### config.mk
export PLATFORM = asap7
export DESIGN_NAME = piece_ctrl
export DESIGN_NICKNAME = d
export VERILOG_FILES = /design/src/rtl/piece_ctrl_pkg.sv /design/src/rtl/piece_lfsr.sv /design/src/rtl/piece_ctrl.sv
export SDC_FILE = /design/constraint.sdc
export NUM_CORES = 1
export LEC_CHECK = 0
export BUFFER_PORTS_ARGS = -buffer_cell BUFx2_ASAP7_75t_R
export CORE_AREA = 1 1 9.9 11
export CORNER = TC
export DETAILED_ROUTE_END_ITERATION = 12
export DIE_AREA = 0 0 10.9 12
export PLACE_DENSITY = 0.51
export SYNTH_ARGS = -nofsm -noshare
export SYNTH_HDL_FRONTEND = slang
export SYNTH_SLANG_ARGS = --single-unit
### constraint.sdc
# times in ps, capacitances in fF
create_clock -name clk -period 619 [get_ports clk]
set_clock_uncertainty 10 [all_clocks]
set_input_delay 0 -clock clk [delete_from_list [all_inputs] [get_ports clk]]
set_output_delay 0 -clock clk [all_outputs]
set_load 0.5 [all_outputs]
### src/rtl/piece_ctrl_pkg.sv
// Shared constants for the falling-piece controller and the block-shape lookup it feeds.
package piece_ctrl_pkg;

  localparam int unsigned NUM_PIECES_DFLT  = 5;
  localparam int unsigned NUM_ROT          = 4;
  localparam int unsigned IDX_W            = 10;
  localparam int unsigned ROT_W            = 2;
  localparam int unsigned PIECE_W          = 3;
  localparam int unsigned LFSR_W           = 8;
  localparam int unsigned STATE_W          = 3;
  localparam logic [7:0]  LFSR_SEED_DFLT   = 8'hA5;
  localparam int unsigned FIT_TIMEOUT_DFLT = 15;

  localparam logic [STATE_W-1:0] ST_IDLE      = 3'd0;
  localparam logic [STATE_W-1:0] ST_SPAWN     = 3'd1;
  localparam logic [STATE_W-1:0] ST_SPAWN_CHK = 3'd2;
  localparam logic [STATE_W-1:0] ST_ACTIVE    = 3'd3;
  localparam logic [STATE_W-1:0] ST_ROT_CHK   = 3'd4;
  localparam logic [STATE_W-1:0] ST_OVER      = 3'd5;

  // Fold a raw 3-bit draw into 0..n-1 by a single subtraction.
  function automatic logic [PIECE_W-1:0] fold_draw(input logic [PIECE_W-1:0] v,
                                                   input int unsigned n);
    return (32'(v) >= n) ? PIECE_W'(32'(v) - n) : v;
  endfunction

  // Candidate rotation: +1 for clockwise, -1 (mod 4) for counter-clockwise.
  function automatic logic [ROT_W-1:0] rot_next(input logic [ROT_W-1:0] rot,
                                                input logic ccw);
    return rot + (ccw ? ROT_W'(3) : ROT_W'(1));
  endfunction

endpackage

### src/rtl/piece_lfsr.sv
// Free-running 8-bit Fibonacci LFSR (taps 8,6,5,4) with the piece-index fold.
module piece_lfsr
  import piece_ctrl_pkg::*;
#(
  parameter int unsigned      NUM_PIECES = NUM_PIECES_DFLT,
  parameter logic [LFSR_W-1:0] SEED      = LFSR_SEED_DFLT
) (
  input  logic               clk,
  input  logic               rst,
  output logic [PIECE_W-1:0] idx_o
);

  localparam logic [LFSR_W-1:0] SEED_NZ = (SEED == '0) ? LFSR_W'(1) : SEED;

  logic [LFSR_W-1:0]  lfsr_q, lfsr_d;
  logic [PIECE_W-1:0] idx_q, idx_d;

  always_comb begin
    lfsr_d = {lfsr_q[6:0], lfsr_q[7] ^ lfsr_q[5] ^ lfsr_q[4] ^ lfsr_q[3]};
    idx_d  = fold_draw(lfsr_d[PIECE_W-1:0], NUM_PIECES);
  end

  // idx_q tracks the fold of the current LFSR value, registered one step ahead.
  always_ff @(posedge clk or posedge rst) begin
    if (rst) begin
      lfsr_q <= SEED_NZ;
      idx_q  <= fold_draw(SEED_NZ[PIECE_W-1:0], NUM_PIECES);
    end else begin
      lfsr_q <= lfsr_d;
      idx_q  <= idx_d;
    end
  end

  assign idx_o = idx_q;

endmodule

### src/rtl/piece_ctrl.sv
// Owns the falling piece's identity and rotation; runs the fit-check handshake
// with the collision stage on every spawn and rotate.
module piece_ctrl
  import piece_ctrl_pkg::*;
#(
  parameter int unsigned NUM_PIECES  = NUM_PIECES_DFLT,
  parameter logic [7:0]  LFSR_SEED   = LFSR_SEED_DFLT,
  parameter int unsigned FIT_TIMEOUT = FIT_TIMEOUT_DFLT
) (
  input  logic         clk,
  input  logic         rst,
  input  logic         spawn_req,
  input  logic         rot_req,
  input  logic         rot_dir,
  input  logic         lock,
  input  logic         fit_valid,
  input  logic         fit_ok,
  output logic [9:0]   block_num,
  output logic [9:0]   rotate_tmp,
  output logic [2:0]   next_num,
  output logic         fit_req,
  output logic         piece_active,
  output logic         rot_done,
  output logic         game_over
);

  localparam int unsigned CNT_W = $clog2(FIT_TIMEOUT + 1);

  logic [STATE_W-1:0] state_q, state_d;
  logic [PIECE_W-1:0] blk_q, blk_d;
  logic [PIECE_W-1:0] nxt_q, nxt_d;
  logic [ROT_W-1:0]   rot_q, rot_d;
  logic [ROT_W-1:0]   tmp_q, tmp_d;
  logic [CNT_W-1:0]   cnt_q, cnt_d;
  logic               fit_req_q, fit_req_d;
  logic               active_q, active_d;
  logic               done_q, done_d;
  logic               over_q, over_d;
  logic [PIECE_W-1:0] draw;
  logic               timeout;

  piece_lfsr #(
    .NUM_PIECES (NUM_PIECES),
    .SEED       (LFSR_SEED)
  ) u_lfsr (
    .clk   (clk),
    .rst   (rst),
    .idx_o (draw)
  );

  // Fail on the FIT_TIMEOUT-th cycle spent waiting without a result.
  assign timeout = (cnt_q == CNT_W'(FIT_TIMEOUT - 1));

  always_ff @(posedge clk or posedge rst) begin
    if (rst) state_q <= ST_IDLE;
    else     state_q <= state_d;
  end

  always_comb begin
    state_d   = state_q;
    blk_d     = blk_q;
    nxt_d     = nxt_q;
    rot_d     = rot_q;
    tmp_d     = tmp_q;
    cnt_d     = cnt_q;
    fit_req_d = fit_req_q;
    active_d  = active_q;
    done_d    = 1'b0;
    over_d    = over_q;
    case (state_q)
      ST_IDLE: begin
        if (spawn_req) state_d = ST_SPAWN;
      end
      ST_SPAWN: begin
        blk_d     = nxt_q;
        nxt_d     = draw;
        rot_d     = '0;
        tmp_d     = '0;
        cnt_d     = '0;
        fit_req_d = 1'b1;
        state_d   = ST_SPAWN_CHK;
      end
      ST_SPAWN_CHK: begin
        cnt_d = cnt_q + CNT_W'(1);
        if (fit_valid || timeout) begin
          fit_req_d = 1'b0;
          if (fit_valid && fit_ok) begin
            active_d = 1'b1;
            state_d  = ST_ACTIVE;
          end else begin
            over_d  = 1'b1;
            state_d = ST_OVER;
          end
        end
      end
      ST_ACTIVE: begin
        if (lock) begin
          active_d = 1'b0;
          state_d  = ST_IDLE;
        end else if (rot_req) begin
          tmp_d     = rot_next(rot_q, rot_dir);
          cnt_d     = '0;
          fit_req_d = 1'b1;
          state_d   = ST_ROT_CHK;
        end
      end
      ST_ROT_CHK: begin
        cnt_d = cnt_q + CNT_W'(1);
        // tmp_q holds the candidate; any outcome but acceptance restores rot_q.
        if (lock) begin
          active_d  = 1'b0;
          fit_req_d = 1'b0;
          tmp_d     = rot_q;
          state_d   = ST_IDLE;
        end else if (fit_valid || timeout) begin
          fit_req_d = 1'b0;
          state_d   = ST_ACTIVE;
          if (fit_valid && fit_ok) begin
            rot_d  = tmp_q;
            done_d = 1'b1;
          end else begin
            tmp_d = rot_q;
          end
        end
      end
      ST_OVER: begin
        state_d = ST_OVER;
      end
      default: begin
        state_d = ST_IDLE;
      end
    endcase
  end

  always_ff @(posedge clk or posedge rst) begin
    if (rst) begin
      blk_q     <= '0;
      nxt_q     <= '0;
      rot_q     <= '0;
      tmp_q     <= '0;
      cnt_q     <= '0;
      fit_req_q <= 1'b0;
      active_q  <= 1'b0;
      done_q    <= 1'b0;
      over_q    <= 1'b0;
    end else begin
      blk_q     <= blk_d;
      nxt_q     <= nxt_d;
      rot_q     <= rot_d;
      tmp_q     <= tmp_d;
      cnt_q     <= cnt_d;
      fit_req_q <= fit_req_d;
      active_q  <= active_d;
      done_q    <= done_d;
      over_q    <= over_d;
    end
  end

  assign block_num    = IDX_W'(blk_q);
  assign rotate_tmp   = IDX_W'(tmp_q);
  assign next_num     = nxt_q;
  assign fit_req      = fit_req_q;
  assign piece_active = active_q;
  assign rot_done     = done_q;
  assign game_over    = over_q;

endmodule

==> metrics.cfg, run 1 <==
[synth]
synth_common_cells=DFFASRHQNx1 (32), INVx1 (28), BUFx2 (17), OA21x2 (13)
ys_seq_elements=32
synthSimpleGateAreaFrac_pct=17.8
synth_compound_area_share_pct=18.8
synthTopCellsByArea=DFFASRHQNx1 (48%), OA21x2 (5.2%), BUFx2 (4.9%), INVx1 (4.8%), OAI22x1 (3.4%)
syn_area_per_cell_um2=0.142
ys_types=31
yosysMostFrequentCell=DFFASRHQNx1
synth_fa_ha_area_share_pct=0
netlist_area_um2=25.4
yosysWarnings=1
synth_comb_area_leader=compound AO/OA/AOI/OAI gates
synth_top_area_cell=DFFASRHQNx1
synth_top_area_share_pct=47.7
ys_seq_area_share_pct=47.7
synthCells=179
ys.flop_type=DFFASRHQNx1
synthXorXnorAreaFrac_pct=3.15
ys_async_sr_fraction_pct=100

[setup_path]
end_kind=flip-flop
critPathCapture=tmp_q[1]
cp_max_fo=17
reg2reg_setup_slack_ps=292
critical_path_required_ps=648
r2r_start=state_q[1]
r2r_end=tmp_q[1]
worstRegToRegCells=6
arrival_ps=356
worstSetupPathType=reg2reg
cp-start-kind=flip-flop
crit_path_start=state_q[1]

[flow_run]
maxCapViolations=0

[timing]
fin_hold_ws_ps=1.90
grt_setup_unrepaired=no
hold_violations=0
drv_slew=0
setup_violations=0
timing.final.crit_share_pct=52.8
worst_slew_pin_slew_ps=137
period_needed_ps=327
slew_headroom_pct=57.1
fmax_mhz=3060
fin_tns_setup_ps=0

[floorplanning]
core-area_um2=86.1
rows=36
die_area_um2=131
die_h_um=12
initial_utilization_pct=29.6
io_pins=35
die_x_um=10.9

[placement]
dp.cells=296
dpl_cell_area_um2=29.3
dp_hpwl_um=328
port_buffers=19
finalWeightedCongestion=0.544

[pwr]
ir_drop_v=0.00130
cellPowerDensity_mw_per_mm2=8170
p_leak_nw=19.0

[cells_and_area]
fin_cells=319
fillers=463
area_growth_pct=22.3
postLayoutCellArea_um2=31.1
drive_gt1_share_pct=31.6
seqCellArea_um2=12.1
n_antenna_cell=0
nets=254
multi_input_area_um2=10.1

[clock_tree]
htreeDepth=2
post_cts_resize_count=0
cts_sinks=32
cts_root_buf=BUFx2
clockBufferDepth=2
numCtsBuffers=5
clkTransAtPathRegs_ps=32
tritoncts=done
clkLatencyLatePin_ps=52

[global_routing]
grt_usage_pct=4.41
grt_pass1_wl_um=742
overflow=0
grt_pass1_vias=1644
grt_max_degree=33

[route]
wire_per_inst_um=1.38
wl_m3_um=208
routed_wl_um=439
wl_m2_um=163
drt_first_iter_violations=26
viasPerCell=5.35
dr.pass1.iters=2
drtAntennaViolNets=0
drcViolationCount=0
num_vias=1706
wl_m4_um=45

[worst_hold_path]
worst_hold_path_type=in2async

[run_status]
status=completed

worst min-delay path by stage:
stage                   start          to  slack [ps]  depth (start not counted)
floorplan           spawn_req  state_q[0]          13                          2
global placement    spawn_req  state_q[0]          31                          3
detailed placement        rst    blk_q[1]          32                          3
CTS                      lock    tmp_q[0]           3                          5
global route              rst    blk_q[0]           3                          5
finish                    rst    blk_q[1]           2                          5
placed cells by master (no fill, tap or decap), types with 2 or more instances in the layout:
cell type	count
OR4x1	6
XOR2x2	2
TIELOx1	15
AOI21x1	3
OA21x2	13
AND2x2	6
NAND2x1	9
DFFASRHQNx1	32
AO221x1	2
OAI22x1	6
XNOR2x2	3
OA211x2	2
BUFx2	40
AO21x1	8
TIEHIx1	32
OAI21x1	5
OR2x2	2
NOR2x1	5
OR3x1	9
INVx3	3
AND3x1	6
INVx1	28
layer usage:
metal	up-vias	global-route usage (%)	part of all wire [%]
M1	658	-	-
M2	935	9.47	37
M3	91	8.24	47
M4	22	2.09	10
M5	0	1.97	5.0
M6	0	0	0
M7	-	0	0
per-stage QoR:
step                      setup slack, ps  power [mW]  util, %
after floorplan                       356       0.200        -
after global placement                311       0.215     34.0
after detailed placement              305       0.214     34.0
after CTS                             295       0.257     36.1
after global routing                  283       0.267     36.1
final                                 292       0.254     36.1
flip-flops by register name (all words and copies together), names as in the netlist, 2 cells and up:
name,count
u_lfsr.lfsr_q,8
cnt_q,4
blk_q,3
next_num,3
state_q,3
u_lfsr.idx_o,3
rot_q,2
tmp_q,2
area by class of cell:
class | instances | share of cell area [%]
Sequential cell | 32 | 39.0
Clock buffer | 7 | 2.06
Multi-Input combinational cell | 94 | 32.5
Tap cell | 72 | 6.75
Tie cell | 47 | 6.61
Timing Repair Buffer | 35 | 8.25
Clock inverter | 1 | 0.234
Inverter | 31 | 4.59
cells by family after synthesis:
group	after synthesis
buf+inv	51
simple gates	47
compound gates	42
xor+xnor	5
flops	32
other cells	2
worst max-delay path: stages (launching register included):
cell	delay (ps)
DFFASRHQNx1	118
NAND2x2	43
NOR2x2	27
AO21x1	35
OA211x2	45
OAI22x1	14
BUFx2	21
repair_timing:
action / CTS / global route
hold buffers: 15 / 0
hold endpoints to repair: 42 / 0
setup buffers: 0 / 0
report_power, final:
group	total [mW]	switching, mW	internal (mW)	leakage (nW)
Combinational	0.123	0.0592	0.0640	13.2
Sequential	0.0926	0.0232	0.0693	5.00
Clock	0.0385	0.0213	0.0172	0.793
Total	0.254	0.104	0.151	19.0
Note: power is estimated with default switching activity, not from simulation.
==> run 2: changes to the inputs <==
==> constraint.sdc (replaced) <==
# times in ps, capacitances in fF
create_clock -name clk -period 330 [get_ports clk]
set_clock_uncertainty 10 [all_clocks]
set_input_delay 0 -clock clk [delete_from_list [all_inputs] [get_ports clk]]
set_output_delay 0 -clock clk [all_outputs]
set_load 0.5 [all_outputs]
==> metrics.cfg, run 2 (synthesis gave the netlist of run 1 again) <==
[route]
drcViolationCount=0
wl_m2_um=180
wl_m4_um=35
num_vias=1722
wl_m3_um=219
routed_wl_um=458
drt_first_iter_violations=46
wire_per_inst_um=1.43
drtAntennaViolNets=0
dr.pass1.iters=3
viasPerCell=5.38

[floorplanning]
rows=36
initial_utilization_pct=29.6
die_h_um=12
io_pins=35
die_area_um2=131
core-area_um2=86.1
die_x_um=10.9

[cells_and_area]
drive_gt1_share_pct=31.9
largest_registers=u_lfsr.lfsr_q (8), cnt_q (4)
nets=255
fin_cells=320
layout_commonest_cell=BUFx2
n_antenna_cell=0
largest_register_ffs=8
largest-register=u_lfsr.lfsr_q
final_cell_mix=BUFx2 (38), DFFASRHQNx1 (32), TIEHIx1 (32)
postLayoutCellArea_um2=31.2
area_growth_pct=22.8

[timing]
hold_violations=1
period_needed_ps=301
timing.final.crit_share_pct=91.1
fin_ws_ps=29.5
fin_tns_setup_ps=0
fmax_mhz=3330
drv_slew=0
slew_headroom_pct=52.4
grt_setup_unrepaired=no
setup_violations=0
fin_hold_ws_ps=-0.353
worst_slew_pin_slew_ps=152

[clock_tree]
cts_root_buf=BUFx2
cts_sinks=32
tritoncts=done
clkLatencyLatePin_ps=51
cts_setup_buffers=0
htreeDepth=2
clockBufferDepth=2
numCtsBuffers=5
clkTransAtPathRegs_ps=32

[placement]
dp_hpwl_um=346
finalWeightedCongestion=0.540
dpl_cell_area_um2=29.6
dp.cells=299
pre_cts_slack_ps=45.5
port_buffers=19

[setup_path]
arrival_ps=329
end_kind=flip-flop
cp_max_fo=10
critical_path_required_ps=358
reg2reg_setup_slack_ps=29
worstRegToRegCells=6
r2r_start=state_q[0]
cp-start-kind=flip-flop
worstSetupPathType=reg2reg
r2r_end=tmp_q[0]

[run_status]
status=finished with violations
failed_checks=hold timing

[global_routing]
overflow=0
grt_pass1_wl_um=773
grt_usage_pct=4.53
grt_pass1_vias=1647
grt_max_degree=18

[pwr]
power_mw=0.483
cellPowerDensity_mw_per_mm2=15500
pwr-share-comb_pct=51.0
power.internal_mw=0.286
p_sw_share_pct=40.8
switching_power_mw=0.197
p_leak_nw=19.2
clkPwrFrac_pct=14.9
power.share.sequential_pct=34.0
ir_drop_v=0.00230

[flow_run]
maxCapViolations=0

[worst_hold_path]
worst_hold_path_type=in2async

run 2: layout make-up:
type                    instances  area [um^2]
fillers                       474         54.9
flip-flops and latches         32         12.1
tie cells                      47         2.06
clock buffers                   7        0.642
multi-input cells              94         10.1
inverters                      31         1.43
well taps                      72         2.10
clock inverters                 1       0.0729
repair buffers                 36         2.68
run 2: critical path: stages, from the launching register on:
cell and delay (ps):
DFFASRHQNx1 95, INVx1 27, AND2x2 40, AO21x1 33, OA211x2 45, OAI22x1 14
BUFx2 21
run 2: worst max path at each step:
stage	from	cells past startpoint	to	slack [ps]
after floorplan	state_q[0]	5	state_q[2]	67
after global placement	state_q[0]	5	tmp_q[0]	46
after detailed placement	state_q[1]	5	state_q[2]	45
after CTS	state_q[0]	6	tmp_q[0]	31
after global routing	state_q[0]	6	tmp_q[0]	19
final	state_q[0]	6	tmp_q[0]	29
run 2: through the flow:
stage	util, %	hold slack, ps
floorplan	-	12.5
global placement	34.3	28.0
detailed placement	34.3	29.4
CTS	36.3	0.869
global route	36.3	1.76
finish	36.3	-0.353
run 2: power by group through the flow:
stage | logic (mW) | clock network [mW] | registers (mW)
floorplan | 0.217 | 0 | 0.158
global placement | 0.242 | 0 | 0.168
detailed placement | 0.242 | 0 | 0.168
CTS | 0.248 | 0.0748 | 0.164
global route | 0.262 | 0.0774 | 0.167
finish | 0.246 | 0.0721 | 0.164
run 2: what timing repair did:
item / CTS / global route
gates resized for setup: 0 / 0
hold endpoints to repair: 25 / 0
endpoints found under the setup margin: 0 / 0
hold buffers: 13 / 0
run 2: per-layer routing:
| metal | share of wire (%) | GRT usage (%) | vias up |
|---|---|---|---|
| M1 | - | - | 660 |
| M2 | 39 | 9.91 | 943 |
| M3 | 48 | 8.66 | 87 |
| M4 | 7.6 | 1.96 | 32 |
| M5 | 4.8 | 1.75 | 0 |
| M6 | 0 | 0 | 0 |
| M7 | 0 | 0 | - |
==> run 3: changes to the inputs <==
--- a/config.mk
+++ b/config.mk
@@ -10,6 +10,7 @@
 export CORNER = TC
 export DETAILED_ROUTE_END_ITERATION = 12
 export DIE_AREA = 0 0 10.9 12
+export GPL_TIMING_DRIVEN = 0
 export PLACE_DENSITY = 0.51
 export SYNTH_ARGS = -nofsm -noshare
 export SYNTH_HDL_FRONTEND = slang
==> constraint.sdc (replaced) <==
# times in ps, capacitances in fF
create_clock -name clk -period 330 [get_ports clk]
set_clock_uncertainty 10 [all_clocks]
set_input_delay 49.5 -clock clk [delete_from_list [all_inputs] [get_ports clk]]
set_output_delay 49.5 -clock clk [all_outputs]
set_load 0.5 [all_outputs]
==> metrics.cfg, run 3 (synthesis gave the netlist of run 1 again) <==
[global_routing]
grt_max_degree=33
overflow=0
grt_pass1_wl_um=750
grt_pass1_vias=1533
grt_usage_pct=4.42

[route]
routed_wl_um=450
wire_per_inst_um=1.38
num_vias=1705
viasPerCell=5.23
drtAntennaViolNets=0
dr.pass1.iters=2
drcViolationCount=0
drt_first_iter_violations=44

[setup_path]
arrival_ps=302
worstSetupPathType=reg2reg
critical_path_required_ps=353
end_kind=flip-flop
r2r_end=state_q[2]
cp-start-kind=flip-flop
reg2reg_setup_slack_ps=50
critPathCapture=state_q[2]
worstRegToRegCells=5
crit_path_start=state_q[0]
r2r_start=state_q[0]
cp_max_fo=10

[cells_and_area]
largest_register_ffs=8
final_cell_mix=BUFx2 (43), DFFASRHQNx1 (32), TIEHIx1 (32)
nets=261
n_antenna_cell=0
area_growth_pct=25.7
drive_gt1_share_pct=33.5
layout_commonest_cell=BUFx2
largest_registers=u_lfsr.lfsr_q (8), cnt_q (4)
fillers=474
largest-register=u_lfsr.lfsr_q

[clock_tree]
hold_buffers=0
cts_sinks=32
htreeDepth=2
clkLatencyLatePin_ps=51
post_cts_resize_count=0
numCtsBuffers=5
clkTransAtPathRegs_ps=31
clockBufferDepth=2
tritoncts=done
cts_setup_buffers=0
cts_root_buf=BUFx2

[timing]
period_needed_ps=280
worst_slew_pin_slew_ps=87.4
fin_ws_ps=50.3
timing.final.crit_share_pct=84.8
drv_slew=0
hold_violations=0
grt_setup_unrepaired=no
slew_headroom_pct=72.7
fin_hold_ws_ps=17.1
setup_violations=0
fmax_mhz=3580
fin_tns_setup_ps=0

[floorplanning]
initial_utilization_pct=29.6
die_h_um=12
die_area_um2=131
rows=36
core-area_um2=86.1
io_pins=35
die_x_um=10.9

[placement]
dp_hpwl_um=337
pre_cts_slack_ps=52.6
finalWeightedCongestion=0.515
port_buffers=19

[worst_hold_path]
worst_hold_path_type=in2async

[flow_run]
maxCapViolations=0

[pwr]
ir_drop_v=0.00240
cellPowerDensity_mw_per_mm2=15300
p_leak_nw=21.1

[run_status]
status=completed

[run 3: area by class of cell]
type	instances	area, um^2	share of cell area [%]
Sequential cell	32	12.1	37.9
Multi-Input combinational cell	94	10.1	31.6
Tap cell	72	2.10	6.57
Tie cell	47	2.06	6.43
Timing Repair Buffer	22	1.75	5.47
Buffer	20	1.68	5.24
Inverter	31	1.43	4.47
Clock buffer	7	0.642	2.01
Clock inverter	1	0.0729	0.228
[run 3: stage by stage]
| stage | total power, mW | util, % | area, um^2 | cells |
|---|---|---|---|---|
| after floorplan | 0.375 | - | 27.4 | 224 |
| after global placement | 0.420 | 35.9 | 30.9 | 315 |
| after detailed placement | 0.421 | 35.9 | 30.9 | 315 |
| after CTS | 0.493 | 36.7 | 31.6 | 323 |
| after global routing | 0.513 | 37.1 | 32.0 | 326 |
| final | 0.490 | 37.1 | 32.0 | 326 |
[run 3: power by group]
part | internal [mW] | switching [mW]
registers | 0.130 | 0.0273
logic | 0.130 | 0.131
clock network | 0.0322 | 0.0400
total | 0.292 | 0.198
[run 3: how the worst min path moves through the flow]
stage	startpoint	endpoint	depth (start not counted)
5_1_grt	rst	blk_q[2]	3
3_3_place_gp	u_lfsr.lfsr_q[6]	u_lfsr.lfsr_q[7]	1
4_1_cts	spawn_req	state_q[0]	3
3_5_place_dp	u_lfsr.lfsr_q[6]	u_lfsr.lfsr_q[7]	1
2_1_floorplan	u_lfsr.lfsr_q[2]	u_lfsr.lfsr_q[3]	1
6_report	rst	blk_q[2]	3
[run 3: layer usage]
metal	track usage (%)	wire (um)
M3	8.01	208
M5	1.90	21
M7	0	0
M2	9.86	182
M4	2.09	38
M6	0	0
[run 3: critical path, stage by stage, from the launching register on]
cell,delay (ps)
DFFASRHQNx1,84
BUFx6f,33
AND4x1,26
OA211x2,43
OA33x2,44
NAND3x2,18
